**src/rtl/jtag_pkg.sv**
```systemverilog
// Shared TAP definitions: state encodings, opcodes and IR capture pattern.
// JTAG_IDCODE_EN selects IDCODE (defined) or BYPASS (undefined) as the reset instruction.
package jtag_pkg;

    typedef enum logic [3:0] {
        EXIT2_DR         = 4'h0,
        EXIT1_DR         = 4'h1,
        SHIFT_DR         = 4'h2,
        PAUSE_DR         = 4'h3,
        SELECT_IR        = 4'h4,
        UPDATE_DR        = 4'h5,
        CAPTURE_DR       = 4'h6,
        SELECT_DR        = 4'h7,
        EXIT2_IR         = 4'h8,
        EXIT1_IR         = 4'h9,
        SHIFT_IR         = 4'hA,
        PAUSE_IR         = 4'hB,
        RUN_TEST_IDLE    = 4'hC,
        UPDATE_IR        = 4'hD,
        CAPTURE_IR       = 4'hE,
        TEST_LOGIC_RESET = 4'hF
    } tap_state_t;

    localparam logic [3:0] OPC_IDCODE         = 4'b0001;
    localparam logic [3:0] OPC_SAMPLE_PRELOAD = 4'b0010;
    localparam logic [3:0] OPC_EXTEST         = 4'b0011;
    localparam logic [3:0] OPC_INTEST         = 4'b0100;
    localparam logic [3:0] OPC_DMRESET        = 4'b1000;
    localparam logic [3:0] OPC_BYPASS         = 4'b1111;

    localparam logic [3:0] IR_CAPTURE_VAL = 4'b0101;

`ifdef JTAG_IDCODE_EN
    localparam logic [3:0] OPC_RESET = OPC_IDCODE;
`else
    localparam logic [3:0] OPC_RESET = OPC_BYPASS;
`endif

endpackage

```
**src/rtl/jtag_tap_fsm.sv**
```systemverilog
// TMS-driven 16-state TAP machine; exposes the current and next state so the
// instruction logic can react on the same edge that enters TEST_LOGIC_RESET.
module jtag_tap_fsm
    import jtag_pkg::*;
(
    input  logic       i_tck,
    input  logic       i_trst_n,
    input  logic       i_tms,
    output tap_state_t o_state,
    output tap_state_t o_state_next
);

    tap_state_t r_state;
    tap_state_t w_state_next;

    always_comb begin
        w_state_next = TEST_LOGIC_RESET;
        unique case (r_state)
            TEST_LOGIC_RESET: w_state_next = i_tms ? TEST_LOGIC_RESET : RUN_TEST_IDLE;
            RUN_TEST_IDLE:    w_state_next = i_tms ? SELECT_DR : RUN_TEST_IDLE;
            SELECT_DR:        w_state_next = i_tms ? SELECT_IR : CAPTURE_DR;
            CAPTURE_DR:       w_state_next = i_tms ? EXIT1_DR  : SHIFT_DR;
            SHIFT_DR:         w_state_next = i_tms ? EXIT1_DR  : SHIFT_DR;
            EXIT1_DR:         w_state_next = i_tms ? UPDATE_DR : PAUSE_DR;
            PAUSE_DR:         w_state_next = i_tms ? EXIT2_DR  : PAUSE_DR;
            EXIT2_DR:         w_state_next = i_tms ? UPDATE_DR : SHIFT_DR;
            UPDATE_DR:        w_state_next = i_tms ? SELECT_DR : RUN_TEST_IDLE;
            SELECT_IR:        w_state_next = i_tms ? TEST_LOGIC_RESET : CAPTURE_IR;
            CAPTURE_IR:       w_state_next = i_tms ? EXIT1_IR  : SHIFT_IR;
            SHIFT_IR:         w_state_next = i_tms ? EXIT1_IR  : SHIFT_IR;
            EXIT1_IR:         w_state_next = i_tms ? UPDATE_IR : PAUSE_IR;
            PAUSE_IR:         w_state_next = i_tms ? EXIT2_IR  : PAUSE_IR;
            EXIT2_IR:         w_state_next = i_tms ? UPDATE_IR : SHIFT_IR;
            UPDATE_IR:        w_state_next = i_tms ? SELECT_DR : RUN_TEST_IDLE;
            default:          w_state_next = TEST_LOGIC_RESET;
        endcase
    end

    always_ff @(posedge i_tck or negedge i_trst_n) begin
        if (!i_trst_n) begin
            r_state <= TEST_LOGIC_RESET;
        end else begin
            r_state <= w_state_next;
        end
    end

    assign o_state      = r_state;
    assign o_state_next = w_state_next;

endmodule

```
**src/rtl/jtag_tap_ctrl.sv**
```systemverilog
// TAP controller top: IR, bypass/ID registers, BSR control decode and TDO mux.
// JTAG_IDCODE_EN adds the IDCODE opcode and 32-bit ID register.
module jtag_tap_ctrl
    import jtag_pkg::*;
#(
    parameter int          IR_WIDTH   = 4,
    parameter logic [31:0] IDCODE_VAL = 32'h1000_0001
) (
    input  logic                tck,
    input  logic                trst,
    input  logic                tms,
    input  logic                tdi,
    output logic                tdo,
    output logic                tdo_en,
    output logic                bsr_tdi,
    input  logic                bsr_tdo,
    output logic                bsr_capture,
    output logic                bsr_shift,
    output logic                bsr_update,
    output logic                bsr_mode,
    output logic                dm_reset,
    output logic [3:0]          tap_state,
    output logic [IR_WIDTH-1:0] ir_active
);

    localparam logic [IR_WIDTH-1:0] L_RESET   = IR_WIDTH'(OPC_RESET);
    localparam logic [IR_WIDTH-1:0] L_CAPTURE = IR_WIDTH'(IR_CAPTURE_VAL);

    tap_state_t          w_state;
    tap_state_t          w_state_next;
    logic [IR_WIDTH-1:0] r_ir_shift;
    logic [IR_WIDTH-1:0] r_ir_active;
    logic [IR_WIDTH-1:0] w_ir_active_next;
    logic                r_bypass;
    logic                r_bsr_mode;
    logic                r_dm_reset;
    logic                r_tdo;
    logic                r_tdo_en;
    logic                w_sel_bsr;
    logic                w_sel_id;
    logic                w_id_lsb;
    logic                w_tdo_next;

    jtag_tap_fsm u_fsm (
        .i_tck        (tck),
        .i_trst_n     (trst),
        .i_tms        (tms),
        .o_state      (w_state),
        .o_state_next (w_state_next)
    );

    // Entering TEST_LOGIC_RESET via TMS reloads the reset instruction on that same edge.
    always_comb begin
        w_ir_active_next = r_ir_active;
        if (w_state_next == TEST_LOGIC_RESET) begin
            w_ir_active_next = L_RESET;
        end else if (w_state == UPDATE_IR) begin
            w_ir_active_next = r_ir_shift;
        end
    end

    always_ff @(posedge tck or negedge trst) begin
        if (!trst) begin
            r_ir_shift  <= L_CAPTURE;
            r_ir_active <= L_RESET;
            r_bsr_mode  <= 1'b0;
            r_dm_reset  <= 1'b0;
            r_bypass    <= 1'b0;
        end else begin
            if (w_state == CAPTURE_IR) begin
                r_ir_shift <= L_CAPTURE;
            end else if (w_state == SHIFT_IR) begin
                r_ir_shift <= {tdi, r_ir_shift[IR_WIDTH-1:1]};
            end
            r_ir_active <= w_ir_active_next;
            r_bsr_mode  <= (w_ir_active_next == IR_WIDTH'(OPC_EXTEST)) ||
                           (w_ir_active_next == IR_WIDTH'(OPC_INTEST));
            r_dm_reset  <= (w_ir_active_next == IR_WIDTH'(OPC_DMRESET));
            if (w_state == CAPTURE_DR) begin
                r_bypass <= 1'b0;
            end else if (w_state == SHIFT_DR) begin
                r_bypass <= tdi;
            end
        end
    end

    assign w_sel_bsr = (r_ir_active == IR_WIDTH'(OPC_SAMPLE_PRELOAD)) ||
                       (r_ir_active == IR_WIDTH'(OPC_EXTEST)) ||
                       (r_ir_active == IR_WIDTH'(OPC_INTEST));

`ifdef JTAG_IDCODE_EN
    logic [31:0] r_idcode;

    assign w_sel_id = (r_ir_active == IR_WIDTH'(OPC_IDCODE));

    always_ff @(posedge tck or negedge trst) begin
        if (!trst) begin
            r_idcode <= IDCODE_VAL;
        end else if (w_sel_id && (w_state == CAPTURE_DR)) begin
            r_idcode <= IDCODE_VAL;
        end else if (w_sel_id && (w_state == SHIFT_DR)) begin
            r_idcode <= {tdi, r_idcode[31:1]};
        end
    end

    assign w_id_lsb = r_idcode[0];
`else
    logic w_unused_idcode;

    assign w_unused_idcode = ^IDCODE_VAL;
    assign w_sel_id        = 1'b0;
    assign w_id_lsb        = 1'b0;
`endif

    always_comb begin
        w_tdo_next = 1'b0;
        if (w_state == SHIFT_IR) begin
            w_tdo_next = r_ir_shift[0];
        end else if (w_state == SHIFT_DR) begin
            w_tdo_next = w_sel_bsr ? bsr_tdo : (w_sel_id ? w_id_lsb : r_bypass);
        end
    end

    always_ff @(negedge tck or negedge trst) begin
        if (!trst) begin
            r_tdo    <= 1'b0;
            r_tdo_en <= 1'b0;
        end else begin
            r_tdo    <= w_tdo_next;
            r_tdo_en <= (w_state == SHIFT_IR) || (w_state == SHIFT_DR);
        end
    end

    assign tdo         = r_tdo;
    assign tdo_en      = r_tdo_en;
    assign bsr_tdi     = tdi;
    assign bsr_capture = (w_state == CAPTURE_DR) && w_sel_bsr;
    assign bsr_shift   = (w_state == SHIFT_DR)   && w_sel_bsr;
    assign bsr_update  = (w_state == UPDATE_DR)  && w_sel_bsr;
    assign bsr_mode    = r_bsr_mode;
    assign dm_reset    = r_dm_reset;
    assign tap_state   = w_state;
    assign ir_active   = r_ir_active;

endmodule

```
**config.mk**
```make
export PLATFORM = asap7
export DESIGN_NAME = jtag_tap_ctrl
export DESIGN_NICKNAME = d
export VERILOG_FILES = /design/src/rtl/jtag_pkg.sv /design/src/rtl/jtag_tap_fsm.sv /design/src/rtl/jtag_tap_ctrl.sv
export SDC_FILE = /design/constraint.sdc
export NUM_CORES = 1
export LEC_CHECK = 0
export ABC_AREA = 1
export BUFFER_PORTS_ARGS = -buffer_cell BUFx2_ASAP7_75t_R
export CAP_MARGIN = 15
export CORE_ASPECT_RATIO = 1.1
export CORE_MARGIN = 1
export CORE_UTILIZATION = 58
export CORNER = BC
export CTS_BUF_LIST = BUFx4_ASAP7_75t_R
export DETAILED_ROUTE_END_ITERATION = 6
export PLACE_DENSITY = 0.92
export SLEW_MARGIN = 30
export SYNTH_ARGS = -nofsm -noshare
export SYNTH_HDL_FRONTEND = slang
export SYNTH_SLANG_ARGS = --single-unit
```
**constraint.sdc**
```tcl
# times in ps, capacitances in fF
create_clock -name tck -period 255 [get_ports tck]
set_input_delay 25.5 -clock tck [delete_from_list [all_inputs] [get_ports tck]]
set_output_delay 25.5 -clock tck [all_outputs]
set_load 1 [all_outputs]
```
**asap7_excerpts/config.mk**
```make
# Excerpt of asap7/config.mk
# The design's config.mk overrides what is set with ?=.
export DONT_USE_CELLS          = *x1p*_ASAP7* *xp*_ASAP7*
export DONT_USE_CELLS          += SDF* ICG*
export IO_PLACER_H             ?= M4
export IO_PLACER_V             ?= M5
export PLACE_DENSITY ?= 0.60
export MIN_ROUTING_LAYER       ?= M2
export MIN_CLK_ROUTING_LAYER   ?= M4
export MAX_ROUTING_LAYER       ?= M7
```
**asap7_excerpts/tech.lef**
```lef
# Excerpt of asap7/lef/asap7_tech_1x_201209.lef
LAYER M1
  TYPE ROUTING ;
  DIRECTION VERTICAL ;
  PITCH 0.036 ;
  WIDTH 0.018 ;
END M1
LAYER M2
  TYPE ROUTING ;
  DIRECTION HORIZONTAL ;
  WIDTH 0.018 ;
  PITCH 0.045 0.036 ;
END M2
LAYER M3
  TYPE ROUTING ;
  DIRECTION VERTICAL ;
  PITCH 0.036 ;
  WIDTH 0.018 ;
END M3
LAYER M4
  TYPE ROUTING ;
  DIRECTION HORIZONTAL ;
  PITCH 0.048 ;
  WIDTH 0.024 ;
END M4
LAYER M5
  TYPE ROUTING ;
  DIRECTION VERTICAL ;
  PITCH 0.048 ;
  WIDTH 0.024 ;
END M5
LAYER M6
  TYPE ROUTING ;
  DIRECTION HORIZONTAL ;
  PITCH 0.064 ;
  WIDTH 0.032 ;
END M6
LAYER M7
  TYPE ROUTING ;
  DIRECTION VERTICAL ;
  PITCH 0.064 ;
  WIDTH 0.032 ;
  TYPE ROUTING ;
  DIRECTION VERTICAL ;
END M7
# Excerpt of asap7/lef/asap7sc7p5t_28_R_1x_220121a.lef
SITE asap7sc7p5t
  CLASS CORE ;
  SIZE 0.054 BY 0.270 ;
END asap7sc7p5t
```
**asap7_excerpts/setRC.tcl**
```tcl
# Excerpt of asap7/setRC.tcl
# Resistance in kohm and capacitance in fF, per um of wire. Final timing uses extracted values instead.
set_layer_rc -layer M2 -resistance 4.62311E-02 -capacitance 1.84542E-01
set_layer_rc -layer M3 -resistance 3.63251E-02 -capacitance 1.53955E-01
set_layer_rc -layer M4 -resistance 2.03083E-02 -capacitance 1.89434E-01
set_layer_rc -layer M5 -resistance 1.93005E-02 -capacitance 1.71593E-01
set_layer_rc -layer M6 -resistance 1.18619E-02 -capacitance 1.76146E-01
set_layer_rc -layer M7 -resistance 1.25311E-02 -capacitance 1.47030E-01
set_wire_rc -signal -resistance 3.23151E-02 -capacitance 1.73323E-01
set_wire_rc -clock -resistance 5.13971E-02 -capacitance 1.44549E-01
```
**asap7_excerpts/cells.lib**
```liberty
/* Parts of the Liberty data used for synthesis and timing (excerpt, values as in the source).
   Cells: for some kinds of gate, the type with the most instances after synthesis (run 1). Units
   and nominal conditions, the same in each file, are given once. Everything else is left out. */
/* asap7/lib/NLDM/asap7sc7p5t_INVBUF_RVT_FF_nldm_220122.lib.gz */
library (asap7sc7p5t_INVBUF_RVT_FF_nldm_211120) {
  delay_model : table_lookup;
  capacitive_load_unit (1,ff);
  leakage_power_unit : "1pW";
  time_unit : "1ps";
  voltage_unit : "1V";
  nom_temperature : 0;
  nom_voltage : 0.77;
  operating_conditions (PVT_0P77V_0C) {
    process : 1;
    temperature : 0;
    voltage : 0.77;
  }
  cell (INVx1_ASAP7_75t_R) {
    area : 0.04374;
    leakage_power () {
      value : 32.6162;
    }
    pin (Y) {
      direction : output;
      function : "!A";
    }
    pin (A) {
      direction : input;
      capacitance : 0.683716;
    }
  }
}
/* asap7/lib/NLDM/asap7sc7p5t_SIMPLE_RVT_FF_nldm_211120.lib.gz */
library (asap7sc7p5t_SIMPLE_RVT_FF_nldm_250407) {
  cell (NOR2x1_ASAP7_75t_R) {
    area : 0.08748;
    cell_leakage_power : 45.8729;
    leakage_power () {
      value : 45.8729;
    }
    pin (Y) {
      direction : output;
      function : "(!A * !B)";
    }
    pin (A) {
      direction : input;
      capacitance : 1.08944;
    }
    pin (B) {
      direction : input;
      capacitance : 1.10419;
    }
  }
}
/* asap7/lib/NLDM/asap7sc7p5t_SEQ_RVT_FF_nldm_220123.lib */
library (asap7sc7p5t_SEQ_RVT_FF_nldm_220123) {
  cell (DFFASRHQNx1_ASAP7_75t_R) {
    area : 0.37908;
    leakage_power () {
      value : 190.671;
    }
    pin (QN) {
      direction : output;
      function : "IQN";
    }
    pin (CLK) {
      direction : input;
      capacitance : 0.503152;
    }
    pin (D) {
      direction : input;
      capacitance : 0.623429;
    }
    pin (RESETN) {
      direction : input;
      capacitance : 0.802909;
    }
    pin (SETN) {
      direction : input;
      capacitance : 1.16446;
    }
    ff (IQN,IQNN) {
      clear : "!SETN";
      clocked_on : "CLK";
      next_state : "!D";
      preset : "!RESETN";
    }
  }
}
```
The excerpt's cells in the synthesized netlist (run 1)
{"lib_cell": "INVx1", "n": 25, "area_um2": 1.094}
{"lib_cell": "DFFASRHQNx1", "n": 17, "area_um2": 6.444}
{"lib_cell": "NOR2x1", "n": 11, "area_um2": 0.962}
{"lib_cell": "types not in the excerpt (25)", "n": 68, "area_um2": 7.567}
{"lib_cell": "all cells", "n": 121, "area_um2": 16.067}

==> results of run 1 <==
metal layers:
metal	track usage, %	routed length (µm)	vias up
M1	-	-	462
M5	3.24	12	0
M7	0	0	-
M2	14.4	93	640
M6	0	0	0
M4	1.81	27	13
M3	19.0	180	70
layout by cell type (no fill, tap or decap), types with 2 or more instances in the layout:
cell / instances
TIEHIx1: 17
AOI22x1: 2
AO21x1: 6
AND2x2: 3
NAND3x1: 2
NAND2x2: 2
INVx1: 26
AOI21x1: 6
NAND2x1: 10
NOR2x1: 11
BUFx6f: 2
BUFx4: 4
OA21x2: 2
BUFx2: 19
DFFASRHQNx1: 17
OAI21x1: 5
BUFx3: 16
INVx2: 2
NOR2x2: 7
AO32x1: 3
AND3x1: 5
per-stage QoR:
| stage | worst slack, ps | power (mW) | util [%] | setup TNS, ps |
|---|---|---|---|---|
| after floorplan | -24.2 | 0.577 | - | -24.2 |
| after global placement | -14.4 | 0.677 | 75.1 | -14.4 |
| after detailed placement | -16.9 | 0.691 | 75.1 | -16.9 |
| after CTS | -10.6 | 0.765 | 77.4 | -15.2 |
| after global routing | -13.6 | 0.791 | 77.4 | -25.0 |
| final | -10.6 | 0.764 | 77.4 | -15.9 |
timing repair:
item,in CTS,in global routing
gates resized for setup,2,0
hold buffers,1,0
hold endpoints to repair,5,0
pin swaps,3,2
endpoints found under the setup margin,3,3
setup buffers,1,0
registers in the layout (all words and copies together) (netlist names):
| register | count |
|---|---|
| bsr_mode | 1 |
| tdo | 1 |
| r_bypass | 1 |
| ir_active | 4 |
| dm_reset | 1 |
| r_ir_shift | 4 |
| tdo_en | 1 |
| u_fsm.o_state | 4 |
worst register-to-register path: stages (launching register included):
cell and delay, ps:
DFFASRHQNx1 43, INVx1 12, OA21x2 17, INVx1 5
OA211x2 28, AO21x1 19, OAI21x1 9
how the worst max path moves through the flow:
stage,start,depth (start not counted),endpoint,slack [ps]
2_1_floorplan,u_fsm.o_state[0],6,tdo,-24
3_3_place_gp,ir_active[1],6,tdo,-14
3_5_place_dp,ir_active[1],6,tdo,-17
4_1_cts,ir_active[1],6,tdo,-11
5_1_grt,ir_active[1],6,tdo,-14
6_report,ir_active[1],6,tdo,-11
cells by family (layout without fill, tap and decap cells):
group           after synthesis  after routing  synth area share (%)
simple gates                 42             42                  27.3
buf+inv                      35             72                  14.0
compound gates               26             26                  18.3
flops                        17             17                  40.1
other cells                   1             17                 0.272
cell type report:
| type | instances | share of cell area (%) |
|---|---|---|
| tap | 40 | 5.61 |
| timing repair buffer | 37 | 14.8 |
| clock inverter | 2 | 0.421 |
| inverter | 29 | 7.30 |
| tie | 17 | 3.58 |
| multi-input combinational | 68 | 35.3 |
| clock buffer | 4 | 1.96 |
| sequential | 17 | 31.0 |
power by group:
part	internal, mW	total (mW)	switching [mW]
sequential	0.160	0.189	0.0293
clock	0.0392	0.0738	0.0347
combinational	0.206	0.501	0.295
==> reports/metrics.cfg, run 1 <==
[run_status]
outcome = finished with violations
failed_checks = negative setup slack

[clock_network]
cts_tree = done
clk_path_buf_depth = 2
clk_pin_slew_ps = 15
cts-root-buf = BUFx4
clk_latency_ps = 45
htree_levels = 1
numCtsBuffers = 3
clock-sinks = 17

[sta]
slew_headroom_pct = 79.5
finalHoldViolations = 0
holdWs_ps = 4.11
setup_slack_ps = -10.6
final_max_slew_viol_count = 0
grt_setup_unrepaired = yes
finClkSkew_ps = 8.69
tightestPinTransition_ps = 65.6
finalSetupViolCount = 3

[synth]
ys.flop_type = DFFASRHQNx1
synth_seq_cells = 17
yosysSeqAreaShare_pct = 40.1
synthArstFlopShare_pct = 100
synth.distinct_cells = 28
synth.most_common_cell = INVx1
yosys.area.top_type = DFFASRHQNx1
synthesis.area_um2 = 16.1
avgSynthCellArea_um2 = 0.133
post-synth-top-area-fraction_pct = 40.1
yosys_warnings = 1
synth_common_cells = INVx1 (25), DFFASRHQNx1 (17), NOR2x1 (11)
netlist_top_cells_area = DFFASRHQNx1 (40%), INVx1 (6.8%), NOR2x2 (6.4%)
synth_cells = 121

[grt]
grt_pass1_wl_um = 536
grt_pass1_vias = 1212
grt_util_all_layers_pct = 7.96
grt_max_degree = 18
overflow = 0

[floorplanning]
die_h_um = 7.52
die_area_um2 = 52.8
rows = 20
core_um2 = 26.8
die_w_um = 7.02
start_util_pct = 59.9
io_pins = 21

[layout]
multi_input_area_um2 = 7.33
stdcell_count = 214
n_fill_cell = 130
final_area_um2 = 20.8
nets = 180
seqCellArea_um2 = 6.44
antennaDiodeCount = 0
syn_to_final_growth_pct = 29.3
drive_gt1_share_pct = 35.6

[drt]
wire_per_inst_um = 1.46
drt_pass1_iterations = 3
route.detailed.drc = 0
ant_nets = 0
viasPerCell = 5.54
via_count = 1185
wl_um = 313
drtIter0Drc = 21

[worst_setup_path]
cp_max_fo = 3
cp.buffers_inverters = 2
crit_chain = INVx1 > OA21x2 > INVx1 > OA211x2 > AO21x1 > OAI21x1
r2r-end = tdo
critPathArrivalTime_ps = 170
rr_worst_depth = 6
r2r_start = ir_active[1]
worstSetupPathType = reg2reg
crit_family = compound AO/OA/AOI/OAI gates
end_kind = flop
required_ps = 159
slowest_delay_ps = 43
slowest_stage = DFFASRHQNx1
crit_top_cell = INVx1
ff2ff_setup_slack_ps = -11
setup.worst_path.start_class = flop

[pwr]
power_per_cell_area_nw_per_um2 = 36800
p_leak_nw = 10.3
ir_drop_v = 0.0159

[placed_design]
dp_hpwl_um = 268
dpl_cell_area_um2 = 20.1
dp_cells = 207
io_buffer_count = 20
place.gp.congestion = 0.476

[hold_path]
hold_start = tdi
hold_class = in2reg
worstHoldEndpoint = r_bypass
min_path_cells = 2

[flow_run]
maxCapViolCount = 0

Note: power is estimated with default switching activity, not from simulation.
==> run 2, diff against run 1 <==
--- a/config.mk
+++ b/config.mk
@@ -6,15 +6,16 @@
 export NUM_CORES = 1
 export LEC_CHECK = 0
 export ABC_AREA = 1
-export BUFFER_PORTS_ARGS = -buffer_cell BUFx2_ASAP7_75t_R
 export CAP_MARGIN = 15
 export CORE_ASPECT_RATIO = 1.1
 export CORE_MARGIN = 1
-export CORE_UTILIZATION = 58
+export CORE_UTILIZATION = 60
 export CORNER = BC
 export CTS_BUF_LIST = BUFx4_ASAP7_75t_R
+export CTS_CLUSTER_SIZE = 16
 export DETAILED_ROUTE_END_ITERATION = 6
-export PLACE_DENSITY = 0.92
+export DONT_BUFFER_PORTS = 1
+export PLACE_DENSITY = 0.87
 export SLEW_MARGIN = 30
 export SYNTH_ARGS = -nofsm -noshare
 export SYNTH_HDL_FRONTEND = slang
==> run 2 against run 1 <==
Net effect: the run still ends with negative setup slack unresolved; cell count shrank 8.9%; first-iteration DRC count is 76% lower; clock-buffer cell count shrank 1; combinational power decreased by 9.4%; flip-flop and latch count unchanged; worst setup slack better by 1.1 ps; critical path type unchanged.
==> reports/metrics.cfg, run 2 (same netlist as run 1, synthesis figures left out) <==
[pwr]
power_switching_mw = 0.345  ; -4.1%
seqPwrFrac_pct = 26.7  ; +2.0 points
power_per_cell_area_nw_per_um2 = 36800  ; about the same
report.power.total_mw = 0.710  ; -7.1%
p_comb_share_pct = 63.9  ; -1.7 points
ir_drop_v = 0.0150  ; -5.7%
switching_share_pct = 48.5  ; +1.5 points
p_leak_nw = 9.08  ; -12%
pwr-share-clk_pct = 9.5  ; -0.2 points
power.internal_mw = 0.366  ; -9.8%

[worst_setup_path]
path_depth = 7  ; +1
cp_max_fo = 3  ; unchanged
required_ps = 159  ; about the same
crit_top_cell = INVx1
endpoint = tdo
worstSetupPathType = reg2reg
crit_chain = INVx1 > OA21x2 > INVx1 > OA211x2 > BUFx3 > NOR2x1 > OAI21x1
end_kind = flop
worstSetupStartpoint = ir_active[1]
ff2ff_setup_slack_ps = -9  ; about the same
rr_worst_depth = 7  ; +1
r2r-end = tdo
critPathArrivalTime_ps = 168  ; -2 ps
slowest_delay_ps = 44  ; about the same
setup.worst_path.start_class = flop
slowest_stage = DFFASRHQNx1
cp.buffers_inverters = 3  ; +1
crit_family = compound AO/OA/AOI/OAI gates
r2r_start = ir_active[1]

[drt]
wire_per_inst_um = 1.46  ; -0.42%
viasPerCell = 5.53  ; -0.17%
wl_um = 284  ; -9.3%
route.detailed.drc = 0  ; unchanged
drt_pass1_iterations = 2  ; -1
ant_nets = 0  ; unchanged
via_count = 1078  ; -9.0%
drtIter0Drc = 5  ; -76%

[layout]
fin_util_pct = 77.4  ; about the same
syn_to_final_growth_pct = 20.1
nets = 163  ; -9.4%
antennaDiodeCount = 0  ; unchanged
multi_input_area_um2 = 7.33  ; unchanged
n_fill_cell = 139  ; +6.9%
seqCellArea_um2 = 6.44  ; unchanged
drive_gt1_share_pct = 28.7  ; -7.0 points
mostFrequentLayoutCell = INVx1
layout_common_cells = INVx1 (26), DFFASRHQNx1 (17), TIEHIx1 (17)

[sta]
final_max_slew_viol_count = 0  ; unchanged
finalHoldViolations = 0  ; unchanged
finalSetupViolCount = 1  ; -2
slew_headroom_pct = 81.5  ; +2.1 points
finClkSkew_ps = 8.01  ; -0.682 ps
setup_slack_ps = -9.46  ; +1.11 ps
grt_setup_unrepaired = yes
tightestPinTransition_ps = 59.0  ; -6.60 ps

[clock_network]
clk_pin_slew_ps = 15  ; about the same
clk_latency_ps = 44  ; about the same
cts_tree = done
htree_levels = 1  ; unchanged
cts-root-buf = BUFx4
clock-sinks = 17  ; unchanged
numCtsBuffers = 3  ; unchanged
clk_path_buf_depth = 2  ; unchanged
cts-resized-gates = 0  ; -2

[floorplanning]
die_area_um2 = 51.5  ; -2.4%
die_h_um = 7.43  ; -1.2%
die_w_um = 6.93  ; -1.2%
rows = 19  ; -5.0%
start_util_pct = 64.4  ; +4.6 points
core_um2 = 24.9  ; -7.1%
io_pins = 21  ; unchanged

[run_status]
outcome = finished with violations
failed_checks = negative setup slack

[hold_path]
hold_class = in2reg

[flow_run]
maxCapViolCount = 0  ; unchanged

[grt]
overflow = 0  ; unchanged
grt_pass1_vias = 1063  ; -12%
grt_util_all_layers_pct = 7.20  ; -0.76 points
grt_pass1_wl_um = 475  ; -11%
grt_max_degree = 16  ; -2

[placed_design]
io_buffer_count = 0  ; -100%
place.gp.congestion = 0.510  ; +7.1%
dp_hpwl_um = 232  ; -14%

[run 2: changes by cell type in the layout (fill, tap and decap cells not counted), sizes merged]
| cell | previous run | this run |
|---|---|---|
| INV | 31 | 32 |
| BUF | 41 | 23 |
[run 2: worst reg2reg max path, delay by kind of cell (launching register included)]
kind / cells / stage delay [ps]
flops: 1 / 44
buf+inv: 3 / 29
simple gates: 1 / 8
compound gates: 3 / 49
[run 2: area by class of cell]
class	count	share of cell area [%]
timing repair buffer	20	8.77
multi-input combinational	68	38.0
tap	38	5.74
inverter	29	7.86
tie	17	3.85
clock inverter	3	0.756
sequential	17	33.4
clock buffer	3	1.59
[run 2: what timing repair did]
action                     CTS  global route
setup endpoints to repair    1             1
hold buffers                 4             0
setup buffers                0             0
pin swaps                    1             0
hold endpoints to repair    18             0
[run 2: per-layer routing]
layer  vias up  wire length (µm)  GRT usage [%]
M3          78               154           15.5
M1         428                 -              -
M4          17                36           3.16
M2         555                83           13.3
M7           -                 0              0
M5           0                10           2.97
M6           0                 0              0
[run 2: worst min path at each step]
stage	startpoint	to	slack, ps	depth (start not counted)
after global placement	trst	u_fsm.o_state[0]	4	0
after detailed placement	trst	u_fsm.o_state[0]	4	0
final	tms	u_fsm.o_state[3]	0.2	3
after floorplan	trst	ir_active[0]	-0.3	0
after CTS	tms	u_fsm.o_state[3]	0.3	3
after global routing	tms	u_fsm.o_state[3]	1	3
[run 2: power groups by stage]
| stage | clock [mW] | combinational (mW) | sequential, mW |
|---|---|---|---|
| final | 0.0672 | 0.454 | 0.189 |
| after global routing | 0.0708 | 0.474 | 0.191 |
| after CTS | 0.0679 | 0.455 | 0.189 |
| after detailed placement | 0.00337 | 0.450 | 0.192 |
| after global placement | 0.00337 | 0.444 | 0.191 |
| after floorplan | 0.00337 | 0.379 | 0.195 |
[run 2: per-stage QoR]
step / hold WS [ps] / setup WS [ps] / TNS, ps / area [µm²] / std cells
after floorplan: -0.292 / -24.2 / -24.2 / 16.8 / 137
after global placement: 3.90 / -11.4 / -11.4 / 18.6 / 186
after detailed placement: 3.98 / -13.5 / -13.5 / 18.6 / 186
after CTS: 0.280 / -8.82 / -8.82 / 19.3 / 195
after global routing: 1.15 / -11.9 / -11.9 / 19.3 / 195
final: 0.208 / -9.46 / -9.46 / 19.3 / 195
==> run 3, diff against run 2 <==
--- a/config.mk
+++ b/config.mk
@@ -15,7 +15,7 @@
 export CTS_CLUSTER_SIZE = 16
 export DETAILED_ROUTE_END_ITERATION = 6
 export DONT_BUFFER_PORTS = 1
-export PLACE_DENSITY = 0.87
+export PLACE_DENSITY_LB_ADDON = 0.05
 export SLEW_MARGIN = 30
 export SYNTH_ARGS = -nofsm -noshare
 export SYNTH_HDL_FRONTEND = slang
==> constraint.sdc (replaced) <==
# times in ps, capacitances in fF
create_clock -name tck -period 244 [get_ports tck]
set_input_delay 24.4 -clock tck [delete_from_list [all_inputs] [get_ports tck]]
set_output_delay 24.4 -clock tck [all_outputs]
set_load 1 [all_outputs]
==> run 3 against run 2 <==
Net effect: the run still ends with negative setup slack unresolved; design area is 2.5% higher; global-route usage rose by 0.40 points; critical path depth did not move; cell count up 2.6%.
==> reports/metrics.cfg, run 3 (same netlist as run 1, synthesis figures left out) <==
[run_status]
outcome = finished with violations
failed_checks = negative setup slack

[pwr]
power.internal_mw = 0.406  ; +11%
power_switching_mw = 0.364  ; +5.7%
pwr-share-clk_pct = 10.1  ; +0.6 points
p_leak_nw = 9.50  ; +4.7%
seqPwrFrac_pct = 25.4  ; -1.3 points
ir_drop_v = 0.0138  ; -8.2%
p_comb_share_pct = 64.5  ; +0.6 points
power_per_cell_area_nw_per_um2 = 39000  ; +5.9%
switching_share_pct = 47.3  ; -1.3 points

[drt]
wl_um = 291  ; +2.5%
wire_per_inst_um = 1.46  ; about the same
route.detailed.drc = 0  ; unchanged
viasPerCell = 5.80  ; +4.8%
ant_nets = 0  ; unchanged
via_count = 1159  ; +7.5%
drtIter0Drc = 22  ; +17
drt_pass1_iterations = 2  ; unchanged

[floorplanning]
io_pins = 21  ; unchanged
die_h_um = 7.43  ; unchanged
die_w_um = 6.93  ; unchanged
core_um2 = 24.9  ; unchanged
rows = 19  ; unchanged
die_area_um2 = 51.5  ; unchanged
start_util_pct = 64.4  ; unchanged

[sta]
finalSetupViolCount = 1  ; unchanged
finalHoldViolations = 0  ; unchanged
slew_headroom_pct = 81.2  ; -0.32 points
setup_slack_ps = -11.1  ; -1.68 ps
final_max_slew_viol_count = 0  ; unchanged
finClkSkew_ps = 8.93  ; +0.920 ps
grt_setup_unrepaired = yes
fin_tns_setup_ps = -11.1  ; -1.68 ps
tightestPinTransition_ps = 60.1  ; +1.03 ps

[worst_setup_path]
crit_family = compound AO/OA/AOI/OAI gates
worstSetupStartpoint = ir_active[1]
r2r_start = ir_active[1]
rr_worst_depth = 7  ; unchanged
cp.buffers_inverters = 3  ; unchanged
ff2ff_setup_slack_ps = -11  ; -2 ps
crit_top_cell = INVx1
critPathArrivalTime_ps = 167  ; -2 ps
slowest_delay_ps = 44  ; about the same
endpoint = tdo
worstSetupPathType = reg2reg
setup.worst_path.start_class = flop
r2r-end = tdo
required_ps = 156  ; -3 ps
cp_max_fo = 2  ; -1
crit_chain = INVx1 > OA21x2 > INVx1 > OA211x2 > BUFx3 > NOR2x1 > OAI21x1
end_kind = flop
slowest_stage = DFFASRHQNx1
path_depth = 7  ; unchanged

[placed_design]
dp_slack_ps = -17.1  ; -3.61 ps
dp_hpwl_um = 238  ; +2.5%
dp_cells = 190  ; +2.2%
io_buffer_count = 0  ; unchanged
place.gp.congestion = 0.501  ; -1.6%

[clock_network]
htree_levels = 1  ; unchanged
clock-sinks = 17  ; unchanged
numCtsBuffers = 3  ; unchanged
clk_latency_ps = 45  ; about the same
cts-root-buf = BUFx4
cts_tree = done
clk_path_buf_depth = 2  ; unchanged
clk_pin_slew_ps = 16  ; about the same
cts-resized-gates = 0  ; unchanged

[layout]
mostFrequentLayoutCell = INVx1
n_fill_cell = 140  ; +0.72%
layout_common_cells = INVx1 (26), BUFx3 (21), DFFASRHQNx1 (17), TIEHIx1 (17), NOR2x1 (11)
drive_gt1_share_pct = 30.9  ; +2.2 points
stdcell_count = 200  ; +2.6%
antennaDiodeCount = 0  ; unchanged
syn_to_final_growth_pct = 23.1
seqCellArea_um2 = 6.44  ; unchanged
nets = 168  ; +3.1%
multi_input_area_um2 = 7.33  ; unchanged

[grt]
grt_pass1_wl_um = 502  ; +5.7%
grt_pass1_vias = 1105  ; +4.0%
grt_max_degree = 16  ; unchanged
overflow = 0  ; unchanged
grt_util_all_layers_pct = 7.60  ; +0.40 points

[flow_run]
maxCapViolCount = 0  ; unchanged

[hold_path]
hold_class = in2reg

run 3: cell types whose count changed in the layout (fill, tap and decap cells not counted), sizes merged:
| cell | change |
|---|---|
| BUF | +6 |
| INV | -1 |
run 3: layout make-up:
class / count / area share [%]
Clock buffer: 4 / 2.06
Clock inverter: 2 / 0.442
Tap cell: 38 / 5.60
Tie cell: 17 / 3.76
Sequential cell: 17 / 32.6
Timing Repair Buffer: 25 / 10.8
Multi-Input combinational cell: 68 / 37.1
Inverter: 29 / 7.67
run 3: worst min-delay path by stage:
| stage | startpoint | cells past startpoint | endpoint | slack, ps |
|---|---|---|---|---|
| 2_1_floorplan | trst | 0 | ir_active[0] | -1 |
| 5_1_grt | tdi | 2 | r_bypass | 0.9 |
| 3_3_place_gp | trst | 0 | u_fsm.o_state[3] | 3 |
| 4_1_cts | tms | 3 | u_fsm.o_state[3] | 0.5 |
| 6_report | tdi | 2 | r_bypass | 0.7 |
| 3_5_place_dp | trst | 0 | u_fsm.o_state[0] | 3 |
run 3: repair_timing:
item / CTS / global route
setup buffers: 1 / 0
setup endpoints to repair: 1 / 1
hold buffers: 4 / 0
pin swaps: 1 / 0
endpoints found under the hold margin: 18 / 0
run 3: power groups by stage:
stage | Combinational [mW] | Clock, mW | Sequential (mW)
after floorplan | 0.396 | 0.00352 | 0.203
after global placement | 0.483 | 0.00352 | 0.198
after detailed placement | 0.490 | 0.00352 | 0.199
after CTS | 0.499 | 0.0769 | 0.196
after global routing | 0.521 | 0.0801 | 0.199
final | 0.497 | 0.0778 | 0.196
run 3: layer usage:
| metal | track usage (%) | wire [µm] | up-vias |
|---|---|---|---|
| M3 | 15.4 | 150 | 76 |
| M5 | 3.13 | 10 | 0 |
| M6 | 0 | 0 | 0 |
| M4 | 3.80 | 39 | 15 |
| M2 | 14.9 | 90 | 630 |
| M1 | - | - | 438 |
| M7 | 0 | 0 | - |
run 3: stage by stage:
stage                     total power [mW]  hold slack (ps)  utilization (%)  cell area (µm²)
final                                0.771            0.658             79.3             19.8
after detailed placement             0.693             3.42             76.0             18.9
after global placement               0.685             3.01             76.0             18.9
after CTS                            0.772            0.458             79.3             19.8
after floorplan                      0.603            -1.39                -             16.8
after global routing                 0.800            0.902             79.3             19.8
